The PDK used here is ASAP7 with modified .lib files: the timing, capacitance and power values were changed, while the .lef, .gds and wire RC files are unchanged. All results below are for the modified .lib, and differ from what the original PDK gives.

--- src/rtl/jk_bank_arbiter.sv ---
// Round-robin arbiter sharing one bank of master-slave JK flip-flops; one command per 3 cycles,
// req sampled at grant edge E0, q/done after E2; requests arriving while busy wait for IDLE.
module jk_bank_arbiter #(
  parameter int N_REQ = 4,
  parameter int WIDTH = 8
) (
  input  logic                     clk,
  input  logic                     rst_n,
  input  logic [N_REQ-1:0]         req,
  input  logic [2*N_REQ-1:0]       cmd,
  input  logic [WIDTH*N_REQ-1:0]   mask,
  output logic [N_REQ-1:0]         gnt,
  output logic                     busy,
  output logic                     done,
  output logic [WIDTH-1:0]         q
);

  localparam int PTR_W = $clog2(N_REQ);

  typedef enum logic [1:0] {
    IDLE    = 2'd0,
    CAPTURE = 2'd1,
    COMMIT  = 2'd2
  } state_t;

  state_t            state;
  state_t            state_nxt;
  logic              arb_go;
  logic              capture_go;
  logic              commit_go;

  logic [PTR_W-1:0]  rr_ptr;
  logic [PTR_W-1:0]  rr_nxt;
  logic [PTR_W-1:0]  winner;
  logic [PTR_W-1:0]  idx;
  logic [PTR_W:0]    idx_sum;
  logic              found;

  logic [1:0]        cmd_sel;
  logic [WIDTH-1:0]  mask_sel;
  logic [N_REQ-1:0]  gnt_nxt;

  logic [1:0]        cmd_q;
  logic [WIDTH-1:0]  mask_q;
  logic [WIDTH-1:0]  master;
  logic [WIDTH-1:0]  jk_val;
  logic [WIDTH-1:0]  master_nxt;

  // Scan requesters starting at rr_ptr, wrapping past N_REQ-1; first active one wins.
  always_comb begin
    winner  = '0;
    found   = 1'b0;
    idx_sum = '0;
    idx     = '0;
    for (int k = 0; k < N_REQ; k++) begin
      idx_sum = {1'b0, rr_ptr} + (PTR_W+1)'(k);
      if (idx_sum >= (PTR_W+1)'(N_REQ)) begin
        idx_sum = idx_sum - (PTR_W+1)'(N_REQ);
      end
      idx = idx_sum[PTR_W-1:0];
      if (!found && req[idx]) begin
        found  = 1'b1;
        winner = idx;
      end
    end
  end

  assign rr_nxt = (winner == PTR_W'(N_REQ-1)) ? '0 : winner + PTR_W'(1);

  always_comb begin
    cmd_sel  = '0;
    mask_sel = '0;
    gnt_nxt  = '0;
    for (int i = 0; i < N_REQ; i++) begin
      if (winner == PTR_W'(i)) begin
        cmd_sel    = cmd[2*i +: 2];
        mask_sel   = mask[WIDTH*i +: WIDTH];
        gnt_nxt[i] = 1'b1;
      end
    end
  end

  always_ff @(posedge clk or negedge rst_n) begin
    if (!rst_n) begin
      state <= IDLE;
    end else begin
      state <= state_nxt;
    end
  end

  always_comb begin
    state_nxt  = state;
    arb_go     = 1'b0;
    capture_go = 1'b0;
    commit_go  = 1'b0;
    case (state)
      IDLE: begin
        if (found) begin
          arb_go    = 1'b1;
          state_nxt = CAPTURE;
        end
      end
      CAPTURE: begin
        capture_go = 1'b1;
        state_nxt  = COMMIT;
      end
      COMMIT: begin
        commit_go = 1'b1;
        state_nxt = IDLE;
      end
      default: state_nxt = IDLE;
    endcase
  end

  // JK truth table on the slave value: {j,k} 00 hold, 01 clear, 10 set, 11 toggle.
  always_comb begin
    jk_val = q;
    case (cmd_q)
      2'b00: jk_val = q;
      2'b01: jk_val = '0;
      2'b10: jk_val = '1;
      2'b11: jk_val = ~q;
      default: jk_val = q;
    endcase
  end

  assign master_nxt = (mask_q & jk_val) | (~mask_q & q);

  // Master only loads in CAPTURE and slave only in COMMIT, so a toggle is applied once.
  always_ff @(posedge clk or negedge rst_n) begin
    if (!rst_n) begin
      gnt    <= '0;
      done   <= 1'b0;
      q      <= '0;
      master <= '0;
      rr_ptr <= '0;
      cmd_q  <= '0;
      mask_q <= '0;
    end else begin
      done <= 1'b0;
      if (arb_go) begin
        cmd_q  <= cmd_sel;
        mask_q <= mask_sel;
        gnt    <= gnt_nxt;
        rr_ptr <= rr_nxt;
      end
      if (capture_go) begin
        master <= master_nxt;
      end
      if (commit_go) begin
        q    <= master;
        done <= 1'b1;
        gnt  <= '0;
      end
    end
  end

  assign busy = (state != IDLE);

endmodule

--- config.mk ---
export PLATFORM = asap7
export DESIGN_NAME = jk_bank_arbiter
export DESIGN_NICKNAME = d
export VERILOG_FILES = /design/src/rtl/jk_bank_arbiter.sv
export SDC_FILE = /design/constraint.sdc
export NUM_CORES = 1
export LEC_CHECK = 0
export ABC_AREA = 1
export BC_NLDM_LIB_FILES = /design/modified/asap7sc7p5t_AO_RVT_FF_nldm_211120.lib /design/modified/asap7sc7p5t_INVBUF_RVT_FF_nldm_220122.lib /design/modified/asap7sc7p5t_OA_RVT_FF_nldm_211120.lib /design/modified/asap7sc7p5t_SIMPLE_RVT_FF_nldm_211120.lib /design/modified/asap7sc7p5t_SEQ_RVT_FF_nldm_220123.lib
export BUFFER_PORTS_ARGS = -buffer_cell BUFx2_ASAP7_75t_R
export CAP_MARGIN = 20
export CORE_MARGIN = 0.75
export CORE_UTILIZATION = 56
export CORNER = BC
export DETAILED_ROUTE_END_ITERATION = 10
export GPL_TIMING_DRIVEN = 0
export PLACE_DENSITY_LB_ADDON = 0.12
export SYNTH_ARGS = -nofsm -noshare
export SYNTH_HDL_FRONTEND = slang
export SYNTH_SLANG_ARGS = --single-unit
--- constraint.sdc ---
# times in ps, capacitances in fF
create_clock -name clk -period 340 [get_ports clk]
set_clock_uncertainty 15 [all_clocks]
set_input_delay 34 -clock clk [delete_from_list [all_inputs] [get_ports clk]]
set_output_delay 34 -clock clk [all_outputs]
set_load 5 [all_outputs]
--- asap7_excerpts/config.mk ---
# Excerpt of asap7/config.mk
# A value set with ?= is a default, which the design's own settings replace.
export DONT_USE_CELLS          = *x1p*_ASAP7* *xp*_ASAP7*
export DONT_USE_CELLS          += SDF* ICG*
export MIN_ROUTING_LAYER       ?= M2
export MIN_CLK_ROUTING_LAYER   ?= M4
export MAX_ROUTING_LAYER       ?= M7
--- asap7_excerpts/tech.lef ---
# Excerpt of asap7/lef/asap7_tech_1x_201209.lef
LAYER M1
  TYPE ROUTING ;
  DIRECTION VERTICAL ;
  PITCH 0.036 ;
  WIDTH 0.018 ;
END M1
LAYER M2
  TYPE ROUTING ;
  DIRECTION HORIZONTAL ;
  WIDTH 0.018 ;
  PITCH 0.045 0.036 ;
END M2
LAYER M3
  TYPE ROUTING ;
  DIRECTION VERTICAL ;
  PITCH 0.036 ;
  WIDTH 0.018 ;
END M3
LAYER M4
  TYPE ROUTING ;
  DIRECTION HORIZONTAL ;
  PITCH 0.048 ;
  WIDTH 0.024 ;
END M4
LAYER M5
  TYPE ROUTING ;
  DIRECTION VERTICAL ;
  PITCH 0.048 ;
  WIDTH 0.024 ;
END M5
LAYER M6
  TYPE ROUTING ;
  DIRECTION HORIZONTAL ;
  PITCH 0.064 ;
  WIDTH 0.032 ;
END M6
LAYER M7
  TYPE ROUTING ;
  DIRECTION VERTICAL ;
  PITCH 0.064 ;
  WIDTH 0.032 ;
  TYPE ROUTING ;
  DIRECTION VERTICAL ;
END M7
# Excerpt of asap7/lef/asap7sc7p5t_28_R_1x_220121a.lef
SITE asap7sc7p5t
  CLASS CORE ;
  SIZE 0.054 BY 0.270 ;
END asap7sc7p5t
--- asap7_excerpts/setRC.tcl ---
# Excerpt of asap7/setRC.tcl
# Resistance in kohm and capacitance in fF, per um of wire. Final timing uses extracted values instead.
set_layer_rc -layer M2 -resistance 4.62311E-02 -capacitance 1.84542E-01
set_layer_rc -layer M3 -resistance 3.63251E-02 -capacitance 1.53955E-01
set_layer_rc -layer M4 -resistance 2.03083E-02 -capacitance 1.89434E-01
set_layer_rc -layer M5 -resistance 1.93005E-02 -capacitance 1.71593E-01
set_layer_rc -layer M6 -resistance 1.18619E-02 -capacitance 1.76146E-01
set_layer_rc -layer M7 -resistance 1.25311E-02 -capacitance 1.47030E-01
set_wire_rc -signal -resistance 3.23151E-02 -capacitance 1.73323E-01
set_wire_rc -clock -resistance 5.13971E-02 -capacitance 1.44549E-01
--- asap7_excerpts/modified/cells.lib ---
/* modified .lib: these are not the original PDK's values */
/* An excerpt, not the whole library; the values are the modified ones that the flow read. It holds,
   for a selection of cell families, the type with the most total area after synthesis (run 1). It
   also covers part of the worst setup path after layout (run 1). Some of that path's arcs have
   their delay table, with only the index points near the path's slews and loads. Of an arc's
   conditions, only those that set its delay on the path are kept. The other tables are samples, cut
   to their first index points. Units and nominal conditions, the same in each file, are given once.
   Other cells, attributes and tables are omitted. */
/* /design/modified/asap7sc7p5t_AO_RVT_FF_nldm_211120.lib (modified) */
library (asap7sc7p5t_AO_RVT_FF_nldm_211120) {
  delay_model : table_lookup;
  capacitive_load_unit (1,ff);
  leakage_power_unit : "1pW";
  time_unit : "1ps";
  voltage_unit : "1V";
  input_threshold_pct_fall : 50;
  input_threshold_pct_rise : 50;
  nom_voltage : 0.77;
  output_threshold_pct_fall : 50;
  output_threshold_pct_rise : 50;
  slew_lower_threshold_pct_fall : 10;
  slew_lower_threshold_pct_rise : 10;
  slew_upper_threshold_pct_fall : 90;
  slew_upper_threshold_pct_rise : 90;
  lu_table_template (delay_template_7x7_x1) {
    variable_1 : input_net_transition;
    variable_2 : total_output_net_capacitance;
  }
  power_lut_template (power_template_7x7_x1) {
    variable_1 : input_transition_time;
    variable_2 : total_output_net_capacitance;
  }
  cell (AOI21x1_ASAP7_75t_R) {
    area : 0.11664;
    leakage_power () {
      value : 138.155;
    }
    pin (Y) {
      direction : output;
      function : "(!A1 * !B) + (!A2 * !B)";
      max_capacitance : 23.04;
      timing () {
        related_pin : "A2";
        timing_sense : negative_unate;
        timing_type : combinational;
        cell_rise (delay_template_7x7_x1) {
          index_1 ("20, 40");
          index_2 ("0.36, 0.72");
          values ( \
            "9.20703, 10.3728", \
            "11.5183, 12.9232" \
          );
        }
      }
      internal_power () {
        related_pin : "B";
        when : "(!A1 * !A2)";
        rise_power (power_template_7x7_x1) {
          index_1 ("5, 10, 20");
          index_2 ("0.36, 0.72");
          values ( \
            "0.350784, 0.355949", \
            "0.344881, 0.347746", \
            "0.349465, 0.35049" \
          );
        }
      }
    }
    pin (A1) {
      direction : input;
      capacitance : 1.10341;
      rise_capacitance : 1.08872;
      fall_capacitance : 1.10341;
    }
    pin (A2) {
      direction : input;
      capacitance : 0.969895;
      rise_capacitance : 0.969068;
      fall_capacitance : 0.969895;
    }
    pin (B) {
      direction : input;
      capacitance : 1.10504;
      rise_capacitance : 1.10504;
      fall_capacitance : 1.10283;
    }
  }
}
/* /design/modified/asap7sc7p5t_INVBUF_RVT_FF_nldm_220122.lib (modified) */
library (asap7sc7p5t_INVBUF_RVT_FF_nldm_211120) {
  lu_table_template (delay_template_7x7_x1) {
    variable_1 : input_net_transition;
    variable_2 : total_output_net_capacitance;
  }
  cell (BUFx6f_ASAP7_75t_R) {
    area : 0.1458;
    leakage_power () {
      value : 451.409;
    }
    pin (Y) {
      direction : output;
      function : "A";
      max_capacitance : 184.32;
      timing () {
        related_pin : "A";
        timing_sense : positive_unate;
        timing_type : combinational;
        cell_fall (delay_template_7x7_x1) {
          index_1 ("20, 40");
          index_2 ("5.76, 11.52");
          values ( \
            "16.8188, 19.3394", \
            "21.0087, 23.6462" \
          );
        }
      }
    }
    pin (A) {
      direction : input;
      capacitance : 1.27983;
      rise_capacitance : 1.27983;
      fall_capacitance : 1.27644;
    }
  }
  cell (INVx1_ASAP7_75t_R) {
    area : 0.04374;
    leakage_power () {
      value : 62.9493;
    }
    pin (Y) {
      direction : output;
      function : "!A";
      max_capacitance : 46.08;
      timing () {
        related_pin : "A";
        timing_sense : negative_unate;
        timing_type : combinational;
        cell_rise (delay_template_7x7_x1) {
          index_1 ("5, 10, 20");
          index_2 ("0.72, 1.44");
          values ( \
            "6.58952, 9.09509", \
            "8.46473, 11.2287", \
            "11.1185, 14.7899" \
          );
        }
      }
    }
    pin (A) {
      direction : input;
      capacitance : 0.881994;
      rise_capacitance : 0.881945;
      fall_capacitance : 0.881994;
    }
  }
}
/* /design/modified/asap7sc7p5t_OA_RVT_FF_nldm_211120.lib (modified) */
library (asap7sc7p5t_OA_RVT_FF_nldm_211120) {
  lu_table_template (delay_template_7x7_x1) {
    variable_1 : input_net_transition;
    variable_2 : total_output_net_capacitance;
  }
  cell (OAI21x1_ASAP7_75t_R) {
    area : 0.11664;
    leakage_power () {
      value : 184.981;
    }
    pin (Y) {
      direction : output;
      function : "(!A1 * !A2) + (!B)";
      max_capacitance : 46.08;
      timing () {
        related_pin : "B";
        timing_sense : negative_unate;
        timing_type : combinational;
        when : "(!A1 * A2)";
        cell_fall (delay_template_7x7_x1) {
          index_1 ("10, 20, 40");
          index_2 ("1.44, 2.88, 5.76");
          values ( \
            "10.9597, 14.3883, 21.2518", \
            "13.7345, 17.8231, 24.789", \
            "17.3234, 22.6478, 31.3785" \
          );
        }
      }
    }
    pin (A1) {
      direction : input;
      capacitance : 1.15247;
      rise_capacitance : 1.15247;
      fall_capacitance : 1.13918;
    }
    pin (A2) {
      direction : input;
      capacitance : 1.0034;
      rise_capacitance : 1.00218;
      fall_capacitance : 1.0034;
    }
    pin (B) {
      direction : input;
      capacitance : 1.28237;
      rise_capacitance : 1.28179;
      fall_capacitance : 1.28237;
    }
  }
}
/* /design/modified/asap7sc7p5t_SIMPLE_RVT_FF_nldm_211120.lib (modified) */
library (asap7sc7p5t_SIMPLE_RVT_FF_nldm_250407) {
  lu_table_template (delay_template_7x7) {
    variable_1 : input_net_transition;
    variable_2 : total_output_net_capacitance;
  }
  power_lut_template (power_template_7x7) {
    variable_1 : input_transition_time;
    variable_2 : total_output_net_capacitance;
  }
  cell (AND2x2_ASAP7_75t_R) {
    area : 0.08748;
    cell_leakage_power : 117.892;
    leakage_power () {
      value : 117.892;
    }
    pin (Y) {
      direction : output;
      function : "(A * B)";
      max_capacitance : 92.16;
    }
    pin (A) {
      direction : input;
      capacitance : 0.650356;
      rise_capacitance : 0.650356;
      fall_capacitance : 0.637371;
    }
    pin (B) {
      direction : input;
      capacitance : 0.663563;
      rise_capacitance : 0.66256;
      fall_capacitance : 0.663563;
    }
  }
  cell (AND2x4_ASAP7_75t_R) {
    area : 0.1458;
    pin (Y) {
      direction : output;
      function : "(A * B)";
      max_capacitance : 184.32;
      timing () {
        related_pin : "B";
        timing_sense : positive_unate;
        timing_type : combinational;
        cell_rise (delay_template_7x7) {
          index_1 ("10, 20, 40, 80");
          index_2 ("5.76, 11.52");
          values ( \
            "17.8184, 22.0909", \
            "20.3854, 24.6564", \
            "23.7376, 28.084", \
            "28.0843, 32.4447" \
          );
        }
      }
    }
    pin (A) {
      direction : input;
      capacitance : 1.29753;
      rise_capacitance : 1.29753;
      fall_capacitance : 1.27153;
    }
    pin (B) {
      direction : input;
      capacitance : 1.25039;
      rise_capacitance : 1.24818;
      fall_capacitance : 1.25039;
    }
  }
  cell (NAND2x1_ASAP7_75t_R) {
    area : 0.08748;
    cell_leakage_power : 113.185;
    leakage_power () {
      value : 113.185;
    }
    pin (Y) {
      direction : output;
      function : "(!A) + (!B)";
      max_capacitance : 46.08;
    }
    pin (A) {
      direction : input;
      capacitance : 1.17609;
      rise_capacitance : 1.17609;
      fall_capacitance : 1.13939;
    }
    pin (B) {
      direction : input;
      capacitance : 1.1778;
      rise_capacitance : 1.17604;
      fall_capacitance : 1.1778;
    }
  }
  cell (NAND2x2_ASAP7_75t_R) {
    area : 0.1458;
    pin (Y) {
      direction : output;
      function : "(!A) + (!B)";
      max_capacitance : 92.16;
      timing () {
        related_pin : "A";
        timing_sense : negative_unate;
        timing_type : combinational;
        cell_rise (delay_template_7x7) {
          index_1 ("20, 40");
          index_2 ("2.88, 5.76");
          values ( \
            "17.5859, 22.5203", \
            "23.4026, 29.8372" \
          );
        }
      }
    }
    pin (A) {
      direction : input;
      capacitance : 2.28801;
      rise_capacitance : 2.28801;
      fall_capacitance : 2.21945;
    }
    pin (B) {
      direction : input;
      capacitance : 2.42172;
      rise_capacitance : 2.41757;
      fall_capacitance : 2.42172;
    }
  }
  cell (NOR2x2_ASAP7_75t_R) {
    area : 0.1458;
    pin (Y) {
      direction : output;
      function : "(!A * !B)";
      max_capacitance : 92.16;
      timing () {
        related_pin : "B";
        timing_sense : negative_unate;
        timing_type : combinational;
        cell_rise (delay_template_7x7) {
          index_1 ("20, 40, 80");
          index_2 ("2.88, 5.76, 11.52");
          values ( \
            "13.2419, 18.194, 26.488", \
            "16.7715, 23.254, 33.3439", \
            "21.4554, 29.9404, 43.2227" \
          );
        }
      }
    }
    pin (A) {
      direction : input;
      capacitance : 1.79206;
      rise_capacitance : 1.73296;
      fall_capacitance : 1.79206;
    }
    pin (B) {
      direction : input;
      capacitance : 1.89259;
      rise_capacitance : 1.89259;
      fall_capacitance : 1.88901;
    }
  }
  cell (NOR3x1_ASAP7_75t_R) {
    area : 0.16038;
    cell_leakage_power : 102.792;
    leakage_power () {
      value : 102.792;
    }
    pin (Y) {
      direction : output;
      function : "(!A * !B * !C)";
      max_capacitance : 46.08;
      internal_power () {
        related_pin : "C";
        rise_power (power_template_7x7) {
          index_1 ("5, 10, 20");
          index_2 ("0.72, 1.44");
          values ( \
            "0.890183, 0.893025", \
            "0.883421, 0.886858", \
            "0.878241, 0.880761" \
          );
        }
      }
    }
    pin (A) {
      direction : input;
      capacitance : 1.21995;
      rise_capacitance : 1.21995;
      fall_capacitance : 1.21594;
    }
    pin (B) {
      direction : input;
      capacitance : 1.18702;
      rise_capacitance : 1.14514;
      fall_capacitance : 1.18702;
    }
    pin (C) {
      direction : input;
      capacitance : 1.15362;
      rise_capacitance : 1.10718;
      fall_capacitance : 1.15362;
    }
  }
  cell (TIEHIx1_ASAP7_75t_R) {
    area : 0.04374;
    cell_leakage_power : 1.49618;
    leakage_power () {
      value : 1.49618;
    }
    pin (H) {
      direction : output;
      function : "1";
    }
  }
  cell (XNOR2x1_ASAP7_75t_R) {
    area : 0.17496;
    cell_leakage_power : 261.015;
    leakage_power () {
      value : 261.015;
    }
    pin (Y) {
      direction : output;
      function : "(A * B) + (!A * !B)";
      max_capacitance : 46.08;
    }
    pin (A) {
      direction : input;
      capacitance : 1.89978;
      rise_capacitance : 1.84934;
      fall_capacitance : 1.89978;
    }
    pin (B) {
      direction : input;
      capacitance : 1.92014;
      rise_capacitance : 1.90399;
      fall_capacitance : 1.92014;
    }
  }
  cell (XOR2x2_ASAP7_75t_R) {
    area : 0.16038;
    pin (Y) {
      direction : output;
      function : "(A * !B) + (!A * B)";
      max_capacitance : 92.16;
      timing () {
        related_pin : "B";
        timing_sense : non_unate;
        timing_type : combinational;
        cell_rise (delay_template_7x7) {
          index_1 ("10, 20");
          index_2 ("2.88, 5.76, 11.52");
          values ( \
            "29.4187, 34.1112, 42.5509", \
            "32.5245, 37.2195, 45.6544" \
          );
        }
      }
    }
    pin (A) {
      direction : input;
      capacitance : 1.12528;
      rise_capacitance : 1.03815;
      fall_capacitance : 1.12528;
    }
    pin (B) {
      direction : input;
      capacitance : 1.22237;
      rise_capacitance : 1.22237;
      fall_capacitance : 1.21498;
    }
  }
}
/* /design/modified/asap7sc7p5t_SEQ_RVT_FF_nldm_220123.lib (modified) */
library (asap7sc7p5t_SEQ_RVT_FF_nldm_220123) {
  lu_table_template (delay_template_7x7) {
    variable_1 : input_net_transition;
    variable_2 : total_output_net_capacitance;
  }
  power_lut_template (passive_power_template_7x1) {
    variable_1 : input_transition_time;
  }
  cell (DFFASRHQNx1_ASAP7_75t_R) {
    area : 0.37908;
    leakage_power () {
      value : 266.939;
    }
    pin (QN) {
      direction : output;
      function : "IQN";
      max_capacitance : 46.08;
      timing () {
        related_pin : "CLK";
        timing_sense : non_unate;
        timing_type : rising_edge;
        cell_fall (delay_template_7x7) {
          index_1 ("20, 40");
          index_2 ("0.72, 1.44, 2.88");
          values ( \
            "54.7481, 59.997, 68.4728", \
            "60.3092, 65.5537, 74.0172" \
          );
        }
      }
    }
    pin (CLK) {
      direction : input;
      capacitance : 0.523278;
      rise_capacitance : 0.523278;
      fall_capacitance : 0.523076;
      internal_power () {
        when : "(!D * !RESETN * !SETN * !QN)";
        rise_power (passive_power_template_7x1) {
          index_1 ("5, 10");
          values ( \
            "0.35457, 0.34944" \
          );
        }
      }
    }
    pin (D) {
      direction : input;
      capacitance : 0.648366;
      rise_capacitance : 0.648366;
      fall_capacitance : 0.645331;
    }
    pin (RESETN) {
      direction : input;
      capacitance : 0.835025;
      rise_capacitance : 0.835025;
      fall_capacitance : 0.832315;
    }
    pin (SETN) {
      direction : input;
      capacitance : 1.21104;
      rise_capacitance : 1.20859;
      fall_capacitance : 1.21104;
    }
    ff (IQN,IQNN) {
      clear : "!SETN";
      clocked_on : "CLK";
      next_state : "!D";
      preset : "!RESETN";
    }
  }
}
The following results are with the modified .lib, not the original.
Use of the excerpt's cells after synthesis (run 1) --
Cells by type:
- DFFASRHQNx1 | number 35, total area 13.268 um^2
- NOR3x1 | number 22, total area 3.528 um^2
- AOI21x1 | number 27, total area 3.149 um^2
- INVx1 | number 49, total area 2.143 um^2
- AND2x2 | number 18, total area 1.575 um^2
- NOR2x2 | number 7, total area 1.021 um^2
- OAI21x1 | number 8, total area 0.933 um^2
- BUFx6f | number 4, total area 0.583 um^2
- NAND2x1 | number 4, total area 0.350 um^2
- XNOR2x1 | number 1, total area 0.175 um^2
- XOR2x2 | number 1, total area 0.160 um^2
- AND2x4 | number 1, total area 0.146 um^2
- NAND2x2 | number 1, total area 0.146 um^2
- TIEHIx1 | number 1, total area 0.044 um^2
- other types (13) | number 101, total area 9.973 um^2
- total | number 280, total area 37.194 um^2

Slew, load and delay along the final worst setup path (run 1) --
Extracted parasitics: loads include the wires, and delays are computed at the effective capacitance, not at the whole load.
Launch: path type register to register, launch clock arrival 34.7 ps
Arcs:
- DFFASRHQNx1 | arc CLK->QN, transitions rise->fall, input wire delay 0.0 ps, input slew 21.8 ps, fanout 1, output load 1.33 fF, cell delay 59.6 ps, arrival at the output 94.3 ps
- BUFx6f | arc A->Y, transitions fall->fall, input wire delay 0.1 ps, input slew 24.4 ps, fanout 6, output load 7.42 fF, cell delay 18.2 ps, arrival at the output 112.6 ps
- XOR2x2 | arc B->Y, transitions fall->rise, input wire delay 0.9 ps, input slew 10.2 ps, fanout 4, output load 5.54 fF, cell delay 33.5 ps, arrival at the output 147.0 ps
- OAI21x1 | arc B->Y, transitions rise->fall, input wire delay 0.7 ps, input slew 22.8 ps, fanout 3, output load 4.68 fF, cell delay 22.7 ps, arrival at the output 170.3 ps
- NAND2x2 | arc A->Y, transitions fall->rise, input wire delay 0.7 ps, input slew 32.9 ps, fanout 3, output load 3.66 fF, cell delay 22.8 ps, arrival at the output 193.8 ps
- AND2x4 | arc B->Y, transitions rise->rise, input wire delay 0.3 ps, input slew 25.8 ps, fanout 4, output load 6.32 fF, cell delay 21.5 ps, arrival at the output 215.7 ps
- OAI21x1 | arc A1->Y, transitions rise->fall, input wire delay 0.5 ps, input slew 14.0 ps, fanout 6, output load 8.06 fF, cell delay 25.6 ps, arrival at the output 241.8 ps
- NOR2x2 | arc B->Y, transitions fall->rise, input wire delay 0.9 ps, input slew 50.3 ps, fanout 9, output load 10.89 fF, cell delay 34.1 ps, arrival at the output 276.8 ps
- AOI211x1 | arc A2->Y, transitions rise->fall, input wire delay 1.2 ps, input slew 50.2 ps, fanout 1, output load 1.69 fF, cell delay 26.7 ps, arrival at the output 304.6 ps
- AOI21x1 | arc A2->Y, transitions fall->rise, input wire delay 0.4 ps, input slew 31.8 ps, fanout 1, output load 0.63 fF, cell delay 11.5 ps, arrival at the output 316.5 ps
- BUFx2 | arc A->Y, transitions rise->rise, input wire delay 0.0 ps, input slew 12.9 ps, fanout 1, output load 0.87 fF, cell delay 13.2 ps, arrival at the output 329.8 ps
At the end point: arrival time 329.9 ps, required time 343.9 ps, setup slack 14.0 ps

The following results are with the modified .lib, not the original.
==> flow_metrics.env, run 1 <==
export IMPL_status="complete, no violations"
export IMPL_rows=29
export IMPL_drt_iter0_markers=92
export IMPL_max_stage_delay_ps=60
export IMPL_worstSetupStartpointType="flop"
export IMPL_holdCritPathClass="in -> reg"
export IMPL_crit_fanout=9
export IMPL_clock_latency_ps=35
export IMPL_fin_area_um2=46.92
export IMPL_finalNonFillerCells=462
export IMPL_cap_viol_max_count=0
export IMPL_cp_data_arrival_time_ps=330
export IMPL_gp_congestion=0.5263
export IMPL_crit_chain="BUFx6f -> XOR2x2 -> OAI21x1 -> NAND2x2 -> AND2x4 -> OAI21x1 -> NOR2x2 -> AOI211x1 -> AOI21x1 -> BUFx2"
export IMPL_hold_violations=0
export IMPL_timing_slew_headroom_pct=68.31
export IMPL_fin_tns_setup_ps=0
export IMPL_placed_cells=431
export IMPL_grt_pass1_wl_um=1115
export IMPL_worst_path_max_delay_cell="DFFASRHQNx1"
export IMPL_worstReg2RegStart="rr_ptr[0]"
export IMPL_finalSetupViolations=0
export IMPL_rrSetupSlack_ps=14
export IMPL_maxSlewViolCount=0
export IMPL_syn_inst=280
export IMPL_drcViolationCount=0
export IMPL_portBuffers=59
export IMPL_num_antenna_cells=0
export IMPL_nets=449
export IMPL_ant_nets=0
export IMPL_clockRootBuffer="BUFx2"
export IMPL_final_common_cell="BUFx2"
export IMPL_tightest_slew_ps=101.4
export IMPL_clock_sinks=35
export IMPL_syn_avg_cell_area_um2=0.1328
export IMPL_grt_max_degree=34
export IMPL_grt_pass1_vias=2666
export IMPL_crit_path_end_kind="flop"
export IMPL_die_w_um=9.649
export IMPL_ys_seq_elements=35
export IMPL_drive_above_1_share_pct=36.14
export IMPL_min_delay_start="cmd[2]"
export IMPL_rsz0062_at_grt="no"
export IMPL_critical_path_cell_count=10
export IMPL_finalCriticalPeriod_ps=326.0
export IMPL_area_delta_synth_final_pct=26.15
export IMPL_dpl_instance_area_um2=44.67
export IMPL_cts_buffers=5
export IMPL_reg2reg_depth=10
export IMPL_r2r_end="cmd_q[1]"
export IMPL_holdPathEnd="cmd_q[0]"
export IMPL_timing_fmax_mhz=3068
export IMPL_ios=60
export IMPL_dieArea_um2=93.10
export IMPL_path_clk_slew_ps=22
export IMPL_cts_max_level=2
export IMPL_track_usage_pct=9.433
export IMPL_grt_ovfl_total=0
export IMPL_synth_seq_area_share_pct=35.67
export IMPL_start_util_pct=58.64
export IMPL_ctsLongestPathBuffers=2
export IMPL_critPathTopFamily="compound AO/OA/AOI/OAI gates"
export IMPL_wire_per_inst_um=1.396
export IMPL_ys_warn_count=1
export IMPL_vias_per_cell=5.840
export IMPL_critPathBufInv=2
export IMPL_wirelength_um=645
export IMPL_syn_area_um2=37.19
export IMPL_hold_depth=4
export IMPL_crit_type="reg -> reg"
export IMPL_dr_pass1_iters=4
export IMPL_core_um2=63.42
export IMPL_tritoncts="built"
export IMPL_chipHeight_um=9.649
export IMPL_final_core_util_pct=73.98
export IMPL_vias=2698
export IMPL_cpMostUsedCell="OAI21x1"
export IMPL_period_share_pct=95.87
export IMPL_place_hpwl_um=514.7
export IMPL_cp_required_ps=344
export IMPL_mostFrequentLayoutCells="96 x BUFx2, 49 x INVx1, 35 x DFFASRHQNx1, 35 x TIEHIx1, 33 x NOR2x1"
export IMPL_synth_cell_type_count=27
## layer usage
metal / vias up / wire length, um / share of wire [%] / track usage (%)
M7: - / 0 / 0 / 0
M4: 29 / 58 / 9.0 / 3.176
M1: 1111 / - / - / -
M3: 148 / 314 / 49 / 18.78
M5: 0 / 21 / 3.3 / 2.322
M2: 1410 / 250 / 39 / 21.74
M6: 0 / 0 / 0 / 0
## synthesized netlist by cell type, drive strengths merged
master | n | area [um^2]
OA21 | 9 | 0.9185
AOI211 | 9 | 1.575
NAND3 | 1 | 0.1604
TIEHI | 1 | 0.04374
BUF | 14 | 1.414
AO32 | 4 | 0.4666
NOR2 | 40 | 3.907
OAI21 | 8 | 0.9331
AO31 | 1 | 0.2333
NOR3 | 22 | 3.528
AOI21 | 27 | 3.149
XOR2 | 1 | 0.1604
AND2 | 19 | 1.720
DFFASRHQN | 35 | 13.27
NAND2 | 5 | 0.4957
AND3 | 4 | 0.3499
INV | 52 | 2.318
AO21 | 27 | 2.377
XNOR2 | 1 | 0.1750
## tightest hold or removal path, delay by kind of cell
| family | cells | cell delay (ps) |
|---|---|---|
| compound gates | 2 | 16 |
| buf+inv | 2 | 21 |
## final cells by class
cell class	count	area, um^2
multi-input combinational	178	20.15
fill	343	16.50
sequential	35	13.27
timing repair buffer	82	5.978
inverter	52	2.318
tap	58	1.691
tie	35	1.531
buffer	14	1.414
clock buffer	7	0.5103
clock inverter	1	0.05832
## stage by stage
stage | hold slack (ps) | setup WS, ps
floorplan | -3.651 | 57.45
global placement | 30.93 | 37.32
detailed placement | 30.97 | 33.04
CTS | 0.4687 | 17.27
global route | 0.2507 | 1.451
finish | 2.349 | 14.04
## how the worst max path moves through the flow
stage | from | slack (ps) | endpoint
6_report | rr_ptr[0] | 14 | cmd_q[1]
3_5_place_dp | rr_ptr[0] | 33 | cmd_q[1]
2_1_floorplan | rr_ptr[0] | 57 | cmd_q[1]
5_1_grt | rr_ptr[0] | 1 | cmd_q[1]
3_3_place_gp | rr_ptr[0] | 37 | cmd_q[1]
4_1_cts | rr_ptr[0] | 17 | cmd_q[1]
## timing repair
item / in CTS / in global routing
hold buffers: 21 / 2
gates resized for setup: 0 / 0
setup buffers: 0 / 0
hold endpoints to repair: 45 / 1
## registers in the layout, indices dropped and copies added, names as in the netlist
register,count
cmd_q,2
master,8
q,8
gnt,4
done,1
mask_q,8
state,2
rr_ptr,2
## cell families (layout without fill, tap and decap cells)
logic type             after synthesis  in the layout  synth area share, %
AND/OR/NAND/NOR                     91             91                27.32
AO/OA/AOI/OAI                       85             85                25.95
buffers and inverters               66            156                10.04
flip-flops                          35             35                35.67
XOR/XNOR                             2              2               0.9016
other                                1             35               0.1176
Power of run 1 is not shown: default switching activity piles up to over one toggle a cycle in this logic, so the estimate is an artifact.
==> run 2, diff against run 1 <==
Settings changed: HOLD_SLACK_MARGIN set to 8.0.
The following results are with the modified .lib, not the original.
==> run 2 against run 1 <==
Die area unchanged. Non-clock buffer count is 17 higher. Wire length is 3.9% higher. Critical path depth unchanged. Setup slack worse by 0.49 ps.
==> flow_metrics.env, run 2 (synthesis gave the netlist of run 1 again) <==
export IMPL_maxSlewViolCount=0
export IMPL_tightest_slew_ps=107.9
export IMPL_fillCellCount=331
export IMPL_cp_required_ps=344
export IMPL_gp_congestion=0.5263
export IMPL_regArea_um2=13.27
export IMPL_status="complete, no violations"
export IMPL_clock_latency_ps=35
export IMPL_wl_m4_um=61
export IMPL_final_common_cell="BUFx2"
export IMPL_grt_busiest_layer="M2"
export IMPL_vias=2802
export IMPL_period_share_pct=96.01
export IMPL_tritoncts="built"
export IMPL_drcViolationCount=0
export IMPL_wl_m3_um=332
export IMPL_cap_viol_max_count=0
export IMPL_wl_m2_um=255
export IMPL_dr_pass1_iters=4
export IMPL_timing_slew_headroom_pct=66.29
export IMPL_die_w_um=9.649
export IMPL_dieArea_um2=93.10
export IMPL_rsz0062_at_grt="no"
export IMPL_worstSetupStartpointType="flop"
export IMPL_timing_fmax_mhz=3063
export IMPL_placed_cells=431
export IMPL_vias_per_cell=5.850
export IMPL_grt_ovfl_total=0
export IMPL_wire_per_inst_um=1.399
export IMPL_grt_pass1_vias=2790
export IMPL_top_regs="mask_q (8), master (8), q (8)"
export IMPL_wirelength_um=670
export IMPL_grtUsagem4_pct=3.403
export IMPL_clock_sinks=35
export IMPL_ctsLongestPathBuffers=2
export IMPL_track_usage_pct=9.930
export IMPL_final_core_util_pct=75.93
export IMPL_cp_data_arrival_time_ps=330
export IMPL_chipHeight_um=9.649
export IMPL_crit_path_end_kind="flop"
export IMPL_finalNonFillerCells=479
export IMPL_holdCritPathClass="in -> async"
export IMPL_finalSetupViolations=0
export IMPL_ios=60
export IMPL_rows=29
export IMPL_portBuffers=59
export IMPL_nets=466
export IMPL_grtUsagem2_pct=22.27
export IMPL_use_m3_pct=20.24
export IMPL_core_um2=63.42
export IMPL_grt_max_degree=36
export IMPL_start_util_pct=58.64
export IMPL_fin_tns_setup_ps=0
export IMPL_crit_fanout=9
export IMPL_ant_nets=0
export IMPL_place_hpwl_um=514.7
export IMPL_cts_hold_buf=40
export IMPL_path_clk_slew_ps=22
export IMPL_cts_buffers=5
export IMPL_crit_type="reg -> reg"
export IMPL_post_cts_setup_buffers=0
export IMPL_cts_max_level=2
export IMPL_hold_violations=0
export IMPL_mostFrequentLayoutCells="113 x BUFx2, 49 x INVx1, 35 x DFFASRHQNx1, 35 x TIEHIx1, 33 x NOR2x1"
export IMPL_area_delta_synth_final_pct=29.48
export IMPL_drt_iter0_markers=51
export IMPL_grt_pass1_wl_um=1173
export IMPL_ctsResizeCount=0
export IMPL_multiInputGateArea_um2=20.15
export IMPL_clockRootBuffer="BUFx2"
export IMPL_drive_above_1_share_pct=38.72
export IMPL_finalCriticalPeriod_ps=326.4
export IMPL_num_antenna_cells=0
-- run 2: changes by cell type in the layout (fill, tap and decap cells not counted), sizes merged --
cell  delta
BUF     +17
-- run 2: metal layers --
layer  up-vias  share of wire (%)
M5           0                3.1
M4          29                9.1
M2        1483                 38
M1        1145                  -
M3         145                 50
M6           0                  0
M7           -                  0
-- run 2: final timing paths --
check | startpoint | endpoint | cells past startpoint | slack, ps
max | rr_ptr[0] | cmd_q[1] | 10 | 14
min | rst_n | done | 3 | 7
max reg2reg | rr_ptr[0] | cmd_q[1] | 10 | 14
min reg2reg | gnt[1] | gnt[1] | 2 | 45
max in group asynchronous | rst_n | gnt[2] | 3 | 275
min in group clk | mask[25] | mask_q[1] | 5 | 11
-- run 2: worst max-delay path, stage by stage (launching register included) --
cell	delay (ps)
DFFASRHQNx1	60
BUFx6f	18
XOR2x2	33
OAI21x1	23
NAND2x2	23
AND2x4	22
OAI21x1	26
NOR2x2	34
AOI211x1	27
AOI21x1	12
BUFx2	13
-- run 2: through the flow --
| step | hold slack, ps | worst slack [ps] | cell area (um^2) |
|---|---|---|---|
| floorplan | -3.651 | 57.45 | 38.68 |
| global placement | 30.93 | 37.32 | 44.67 |
| detailed placement | 30.97 | 33.04 | 44.67 |
| CTS | 9.610 | 17.27 | 48.16 |
| global route | 10.29 | 1.122 | 48.16 |
| finish | 6.637 | 13.55 | 48.16 |
-- run 2: final cells by class --
| cell class | count | share of cell area [%] |
|---|---|---|
| Multi-Input combinational cell | 178 | 41.84 |
| Sequential cell | 35 | 27.55 |
| Timing Repair Buffer | 99 | 14.99 |
| Inverter | 52 | 4.814 |
| Tap cell | 58 | 3.512 |
| Tie cell | 35 | 3.179 |
| Buffer | 14 | 2.937 |
| Clock buffer | 7 | 1.060 |
| Clock inverter | 1 | 0.1211 |
Power of run 2 is left out for the same reason.
==> run 3, diff against run 2 <==
Settings changed: CELL_PAD_IN_SITES_DETAIL_PLACEMENT set to 1, CELL_PAD_IN_SITES_GLOBAL_PLACEMENT set to 2, CORE_UTILIZATION 56 to 36.
The following results are with the modified .lib, not the original.
==> run 3 against run 2 <==
Critical path depth unchanged. Via count is 3.0% lower. Fmax is 2.0% higher. Register-to-register slack better by 6 ps. Non-clock buffer count did not move. Sequential cell count did not move. Hold slack better by 3.6 ps. Wire length rose by 11%. Critical endpoint unchanged.
==> flow_metrics.env, run 3 (synthesis gave the netlist of run 1 again) <==
export IMPL_status="complete, no violations"
export IMPL_crit_path_end_kind="flop"
export IMPL_critical_path_cell_count=10
export IMPL_crit_chain="BUFx6f -> XOR2x2 -> OAI21x1 -> NAND2x2 -> AND2x4 -> OAI21x1 -> NOR2x2 -> AOI211x1 -> AOI21x1 -> BUFx2"
export IMPL_rows=37
export IMPL_grt_pass1_vias=2767
export IMPL_grt_max_degree=36
export IMPL_fin_area_um2=48.62
export IMPL_worstSetupStartpointType="flop"
export IMPL_core_um2=101.4
export IMPL_portBuffers=59
export IMPL_r2r_end="cmd_q[1]"
export IMPL_rrSetupSlack_ps=20
export IMPL_tightest_slew_ps=109.6
export IMPL_post_cts_setup_buffers=0
export IMPL_finalNonFillerCells=495
export IMPL_chipHeight_um=11.66
export IMPL_wl_m3_um=349
export IMPL_holdCritPathClass="in -> async"
export IMPL_ctsLongestPathBuffers=2
export IMPL_gp_congestion=0.5210
export IMPL_num_antenna_cells=0
export IMPL_period_share_pct=94.15
export IMPL_fin_tns_setup_ps=0
export IMPL_wl_m4_um=40
export IMPL_cts_max_level=2
export IMPL_area_delta_synth_final_pct=30.73
export IMPL_critPathTopFamily="compound AO/OA/AOI/OAI gates"
export IMPL_dieArea_um2=136.0
export IMPL_worst_path_max_delay_cell="DFFASRHQNx1"
export IMPL_cp_endpoint="cmd_q[1]"
export IMPL_cts_buffers=5
export IMPL_place_hpwl_um=583.5
export IMPL_clockRootBuffer="BUFx2"
export IMPL_cp_required_ps=346
export IMPL_vias_per_cell=5.489
export IMPL_hold_violations=0
export IMPL_clock_sinks=35
export IMPL_maxSlewViolCount=0
export IMPL_timing_fmax_mhz=3124
export IMPL_reg2reg_depth=10
export IMPL_drcViolationCount=0
export IMPL_clock_latency_ps=36
export IMPL_cp_data_arrival_time_ps=326
export IMPL_dr_pass1_iters=2
export IMPL_fillCellCount=728
export IMPL_cpMostUsedCell="OAI21x1"
export IMPL_critPathBufInv=2
export IMPL_vias=2717
export IMPL_drive_above_1_share_pct=38.72
export IMPL_wire_per_inst_um=1.505
export IMPL_drt_iter0_markers=32
export IMPL_crit_fanout=9
export IMPL_max_stage_delay_ps=60
export IMPL_dpl_instance_area_um2=45.14
export IMPL_finalCriticalPeriod_ps=320.1
export IMPL_ios=60
export IMPL_timing_slew_headroom_pct=65.75
export IMPL_track_usage_pct=7.132
export IMPL_ant_nets=0
export IMPL_final_common_cell="BUFx2"
export IMPL_die_w_um=11.66
export IMPL_path_clk_slew_ps=23
export IMPL_ctsResizeCount=0
export IMPL_start_util_pct=36.67
export IMPL_cap_viol_max_count=0
export IMPL_grt_ovfl_total=0
export IMPL_hold_ws_ps=10.27
export IMPL_wirelength_um=745
export IMPL_tritoncts="built"
export IMPL_worstReg2RegStart="rr_ptr[1]"
export IMPL_placed_cells=447
export IMPL_rsz0062_at_grt="no"
export IMPL_dr_max_layer_used="M5"
export IMPL_crit_start="rr_ptr[1]"
export IMPL_crit_type="reg -> reg"
export IMPL_mostFrequentLayoutCells="113 x BUFx2, 49 x INVx1, 35 x DFFASRHQNx1, 35 x TIEHIx1, 33 x NOR2x1"
export IMPL_nets=466
export IMPL_top_regs="mask_q (8), master (8), q (8)"
export IMPL_finalSetupViolations=0
export IMPL_grt_pass1_wl_um=1259
export IMPL_wl_m2_um=325
==> run 3: cell counts in the layout (fill, tap and decap cells not counted) <==
No cell type changed its count.
==> run 3: final cells by class <==
cell class	count	area [um^2]	share of cell area [%]
Tap cell	74	2.158	4.438
Buffer	14	1.414	2.909
Tie cell	35	1.531	3.148
Clock inverter	1	0.05832	0.1199
Inverter	52	2.318	4.768
Sequential cell	35	13.27	27.29
Timing Repair Buffer	99	7.217	14.84
Clock buffer	7	0.5103	1.049
Multi-Input combinational cell	178	20.15	41.44
==> run 3: how the worst min path moves through the flow <==
stage / slack, ps / start / cells after the start / to
global route: 12 / mask[25] / 5 / mask_q[1]
floorplan: -4 / rst_n / 0 / cmd_q[0]
detailed placement: 31 / mask[28] / 3 / mask_q[4]
global placement: 31 / mask[27] / 3 / mask_q[3]
finish: 10 / rst_n / 3 / cmd_q[1]
CTS: 10 / rst_n / 3 / cmd_q[1]
==> run 3: metrics by stage <==
step	setup slack, ps	util [%]
6_report	19.90	47.94
5_1_grt	6.516	47.94
4_1_cts	18.74	47.94
3_5_place_dp	33.04	44.51
3_3_place_gp	33.58	44.51
2_1_floorplan	57.45	-
==> run 3: timing repair <==
action / CTS / global route
endpoints found under the hold margin: 45 / 0
hold buffers: 40 / 0
setup endpoints to repair: 0 / 0
==> run 3: tightest hold or removal path, stage by stage <==
cell and delay (ps):
BUFx2 9, BUFx2 11, BUFx2 47
==> run 3: layer usage <==
| metal | GRT usage, % | up-vias |
|---|---|---|
| M5 | 2.271 | 0 |
| M4 | 1.952 | 33 |
| M3 | 13.85 | 98 |
| M7 | 0 | - |
| M6 | 0 | 0 |
| M1 | - | 1146 |
| M2 | 16.84 | 1440 |
Power of run 3 is left out for the same reason.
